**config.mk**
```make
export PLATFORM = asap7
export DESIGN_NAME = bin_upsample2x
export DESIGN_NICKNAME = d
export VERILOG_FILES = /design/src/rtl/bin_upsample2x.sv
export SDC_FILE = /design/constraint.sdc
export NUM_CORES = 1
export LEC_CHECK = 0
export BUFFER_PORTS_ARGS = -buffer_cell BUFx2_ASAP7_75t_R
export CAP_MARGIN = 10
export CORE_ASPECT_RATIO = 1.25
export CORE_MARGIN = 1.5
export CORE_UTILIZATION = 63
export CORNER = BC
export CTS_BUF_LIST = BUFx8_ASAP7_75t_R
export CTS_CLUSTER_DIAMETER = 50
export CTS_CLUSTER_SIZE = 25
export DETAILED_ROUTE_END_ITERATION = 8
export GPL_TIMING_DRIVEN = 0
export PLACE_DENSITY = 0.85
export SYNTH_ARGS = -nofsm -noshare
export SYNTH_HDL_FRONTEND = slang
export SYNTH_SLANG_ARGS = --single-unit
```
**constraint.sdc**
```tcl
# times in ps, capacitances in fF
create_clock -name iCLK -period 330 [get_ports iCLK]
set_clock_uncertainty 10 [all_clocks]
set_input_delay 49.5 -clock iCLK [delete_from_list [all_inputs] [get_ports iCLK]]
set_output_delay 49.5 -clock iCLK [all_outputs]
set_load 5 [all_outputs]
```
**src/rtl/bin_upsample2x.sv**
```systemverilog
// 2x2 nearest-neighbour unpooling: each pixel is emitted twice per row, and every row is replayed once from a line buffer.
// One-cycle latency from accept to oDATA; the output register holds under iREADY=0, and input is stalled during the copy and replay slots.
module bin_upsample2x #(
  parameter int WL     = 1,
  parameter int WIDTH  = 8,
  parameter int HEIGHT = 8
) (
  input  logic          iCLK,
  input  logic          iRST,
  input  logic          iSTART,
  input  logic          iVALID,
  input  logic [WL-1:0] iDATA,
  output logic          oREADY,
  output logic          oVALID,
  output logic [WL-1:0] oDATA,
  input  logic          iREADY,
  output logic          oLAST,
  output logic          oDONE
);

  localparam int CW = (WIDTH  > 1) ? $clog2(WIDTH)  : 1;
  localparam int RW = (HEIGHT > 1) ? $clog2(HEIGHT) : 1;
  localparam logic [CW-1:0] COL_MAX = CW'(WIDTH - 1);
  localparam logic [RW-1:0] ROW_MAX = RW'(HEIGHT - 1);

  typedef enum logic [1:0] {
    IDLE  = 2'd0,
    ROW_A = 2'd1,
    ROW_B = 2'd2
  } state_t;

  state_t        state, state_nxt;
  logic [CW-1:0] col, col_nxt;
  logic [RW-1:0] row, row_nxt;
  logic          phase, phase_nxt;
  logic          valid_nxt, last_nxt, done_nxt;
  logic [WL-1:0] data_nxt;
  logic          slot_free, accept;

  logic [WL-1:0] row_mem [WIDTH];

  assign slot_free = !oVALID || iREADY;
  // A start pulse outside IDLE restarts the frame, so nothing is taken in that cycle.
  assign oREADY    = (state == ROW_A) && !phase && slot_free && !iSTART;
  assign accept    = iVALID && oREADY;

  always_comb begin
    state_nxt = state;
    col_nxt   = col;
    row_nxt   = row;
    phase_nxt = phase;
    valid_nxt = oVALID;
    data_nxt  = oDATA;
    last_nxt  = oLAST;
    done_nxt  = oVALID && iREADY && oLAST;

    if (oVALID && iREADY) begin
      last_nxt = 1'b0;
    end

    if (iSTART && (state != IDLE)) begin
      state_nxt = ROW_A;
      col_nxt   = '0;
      row_nxt   = '0;
      phase_nxt = 1'b0;
      valid_nxt = 1'b0;
      last_nxt  = 1'b0;
    end else begin
      case (state)
        IDLE: begin
          if (slot_free) begin
            valid_nxt = 1'b0;
          end
          if (iSTART) begin
            state_nxt = ROW_A;
            col_nxt   = '0;
            row_nxt   = '0;
            phase_nxt = 1'b0;
          end
        end

        ROW_A: begin
          if (!phase) begin
            if (accept) begin
              data_nxt  = iDATA;
              valid_nxt = 1'b1;
              phase_nxt = 1'b1;
            end else if (slot_free) begin
              valid_nxt = 1'b0;
            end
          end else if (slot_free) begin
            valid_nxt = 1'b1;
            phase_nxt = 1'b0;
            if (col == COL_MAX) begin
              col_nxt   = '0;
              state_nxt = ROW_B;
            end else begin
              col_nxt = col + CW'(1);
            end
          end
        end

        ROW_B: begin
          if (slot_free) begin
            data_nxt  = row_mem[col];
            valid_nxt = 1'b1;
            phase_nxt = !phase;
            if (phase) begin
              if (col == COL_MAX) begin
                col_nxt = '0;
                if (row == ROW_MAX) begin
                  state_nxt = IDLE;
                  row_nxt   = '0;
                  last_nxt  = 1'b1;
                end else begin
                  row_nxt   = row + RW'(1);
                  state_nxt = ROW_A;
                end
              end else begin
                col_nxt = col + CW'(1);
              end
            end
          end
        end

        default: begin
          state_nxt = IDLE;
          valid_nxt = 1'b0;
        end
      endcase
    end
  end

  always_ff @(posedge iCLK or negedge iRST) begin
    if (!iRST) begin
      state  <= IDLE;
      col    <= '0;
      row    <= '0;
      phase  <= 1'b0;
      oVALID <= 1'b0;
      oDATA  <= '0;
      oLAST  <= 1'b0;
      oDONE  <= 1'b0;
    end else begin
      state  <= state_nxt;
      col    <= col_nxt;
      row    <= row_nxt;
      phase  <= phase_nxt;
      oVALID <= valid_nxt;
      oDATA  <= data_nxt;
      oLAST  <= last_nxt;
      oDONE  <= done_nxt;
    end
  end

  // Line buffer needs no reset: every entry is written in ROW_A before ROW_B reads it.
  always_ff @(posedge iCLK) begin
    if (accept) begin
      row_mem[col] <= iDATA;
    end
  end

endmodule
```
==> run summary <==
Status = completed
Clock sinks = 21
Initial core utilization = 67.0%
Post-detail-place hpwl = 229 µm
Detail Route Antenna Nets = 0
Worst rel slew slack = 80.8%
VDD IR max = 5.32 mV
Sequential share of power = 43.2%
Syn Std Cell Area = 17.9 µm²
Final Util = 78.3%
Net Sw Frac = 28.4%
Port Buffer Count = 9
Post-CTS Setup Repair Bufs = 0
Width of the die = 7.76 µm
CP Cell Sequence = BUFx3, INVx1, AND5x2, BUFx2
Post-synthesis register bit count = 21
Post-place instance area = 20.3 µm²
WL final = 295 µm
Total gr overflow = 0
Reg clk slew, reported paths = 11 ps
All-layer global routing usage = 5.49%
Top FF cell, synth = DFFASRHQNx1
WL per Instance = 1.49 µm
Critical path peak fanout = 7
Die area = 69.5 µm²
Fin crit share = 67.8%
CTS max path bufs = 2
H-tree Lvls = 1
Final setup viols = 0
Tmin final = 224 ps
Total Nets Final = 163
Worst hold slack = 8.19 ps
Worst-skew pair later-pin latency = 34 ps
PD cells = 9680 nW/µm²
Cell-internal power = 0.145 mW
Top delay family on crit path = buffers and inverters
Pin count of the biggest net entering global routing = 14
Drt first-iter violations = 16
First-pass GRT wire length = 493 µm
First-pass DRT Iterations = 3
Crit-path slowest cell = DFFASRHQNx1
Slowest stage delay, CP = 39 ps
Share of cells above drive strength 1 = 34.0%
Slew @ Worst Pin = 61.6 ps
Diode count = 0
Inst Count DP = 194
Clock power frac = 36.5%
Crit end category = output port
Dominant cell type by area after synthesis = DFFASRHQNx1
Logic gate share of total power = 20.3%
Synth top area share = 27.6%
Routability cong. = 0.551
DRC violations left = 0
# resized after CTS = 0
Crit path arrival time = 164 ps
Unrepaired setup endpoints after global routing = false
Design area = 20.8 µm²
Die Y-Extent = 8.95 µm
Startpoint Class = flip-flop
Post-Syn Instances = 131
Async S/R FF share, synth = 61.9%
Root buf cell = BUFx8
Final Hold Vio Count = 0
Max-slew violation count = 0
MaxCap Viol Count = 0
P&R area growth vs syn = 16.7%
Post-synthesis sequential area ratio = 40.7%
Crit path required time = 271 ps
Row count = 21
CTS tree = built
I/O pins = 11
Hold Buf Count CTS = 0
Dominant cells by area after synthesis = DFFASRHQNx1, DFFHQNx1, OR3x1
Post-DR vias/cell = 6.07
Core area = 26.6 µm²
Fmax = 4470 MHz
Critical path type = reg2out
TritonCTS Buffers = 3
Synth cell types = 29
Setup tns final = 0 ps
Switch Pwr = 0.0573 mW
Pleak = 11.9 nW
Final Non-Filler Cells = 198
Ys Warns = 1
Worst Hold Class = in2async
Number of global-route vias before repair = 1151
Total number of vias = 1201
Syn_area_per_cell = 0.136 µm²
Worst path bufs/invs = 3
## placed cells by master (no fill, tap or decap), types with 3 or more instances in the layout
cell / n
BUFx8: 3
AO21x1: 10
AOI21x1: 5
OR3x1: 11
OA21x2: 6
OA211x2: 3
BUFx2: 10
OAI21x1: 6
INVx1: 13
NAND2x1: 7
AND3x1: 7
XNOR2x2: 3
DFFHQNx1: 8
OR2x2: 8
AND2x2: 9
DFFASRHQNx1: 13
NOR2x1: 3
TIEHIx1: 13
## logic make-up (layout without fill, tap and decap cells)
group                     count (synthesis)  in the layout  synth area share, %
AOI/OAI and AO/OA                        33             33                 20.4
xor gates and xnor gates                  5              5                 4.49
buffers and inverters                    19             32                 6.53
DFF                                      21             21                 40.7
other                                     1             13                0.245
and+or+nand+nor                          52             52                 27.7
## worst paths after layout
check                           startpoint         end  slack (ps)  cells after the start
max in group asynchronous             iRST      row[1]         293                      1
worst max register to register      col[0]      row[2]         108                      7
worst min register to register  row_mem[5]  row_mem[5]          35                      2
min in group iCLK                   iSTART    state[1]          17                      2
worst min-delay path                  iRST       oDATA           8                      1
worst max-delay path              state[0]      oREADY         106                      4
## cells in the mapped netlist, types with 3 or more instances
master,n
DFFHQNx1,8
NOR2x1,3
OA21x2,6
AND2x2,9
OR2x2,8
NAND2x1,7
XNOR2x2,3
AND3x1,7
AO21x1,10
OAI21x1,6
DFFASRHQNx1,13
OA211x2,3
INVx1,13
OR3x1,11
AOI21x1,5
## power groups by stage
stage	registers [mW]	logic [mW]	clock network (mW)
floorplan	0.0888	0.0334	0
detailed placement	0.0893	0.0409	0
global route	0.0875	0.0429	0.0767
CTS	0.0872	0.0411	0.0740
global placement	0.0892	0.0402	0
finish	0.0872	0.0409	0.0737
## worst register-to-register path: cells and delay by family, from the launching register on
family,cells,stage delay [ps]
AND/OR/NAND/NOR,4,93
flip-flops,1,42
buffers and inverters,2,38
XOR/XNOR,1,26
## metrics by stage
stage | setup slack, ps | power, mW
after CTS | 107 | 0.202
final | 106 | 0.202
after global routing | 101 | 0.207
after floorplan | 116 | 0.122
after detailed placement | 110 | 0.130
after global placement | 110 | 0.129
## per-layer routing
metal / vias to the layer above / wire length, µm / track usage, %
M1: 479 / - / -
M6: 0 / 0 / 0
M2: 662 / 99 / 9.92
M3: 49 / 167 / 12.8
M4: 11 / 17 / 1.81
M7: - / 0 / 0
M5: 0 / 11 / 1.88
## cell type report
| type | count | area [µm²] |
|---|---|---|
| buffer | 5 | 0.539 |
| clock buffer | 3 | 0.525 |
| clock inverter | 1 | 0.0583 |
| fill | 131 | 5.79 |
| inverter | 14 | 0.627 |
| multi-input combinational | 90 | 9.39 |
| sequential | 21 | 7.26 |
| tap | 42 | 1.22 |
| tie | 13 | 0.569 |
| timing repair buffer | 9 | 0.656 |
## sequential cells by signal, indices dropped and copies added (netlist names)
signal,cells
row_mem,8
col,3
row,3
state,2
oDATA,1
oDONE,1
oLAST,1
oVALID,1
phase,1
(Power assumes the default switching activity.)
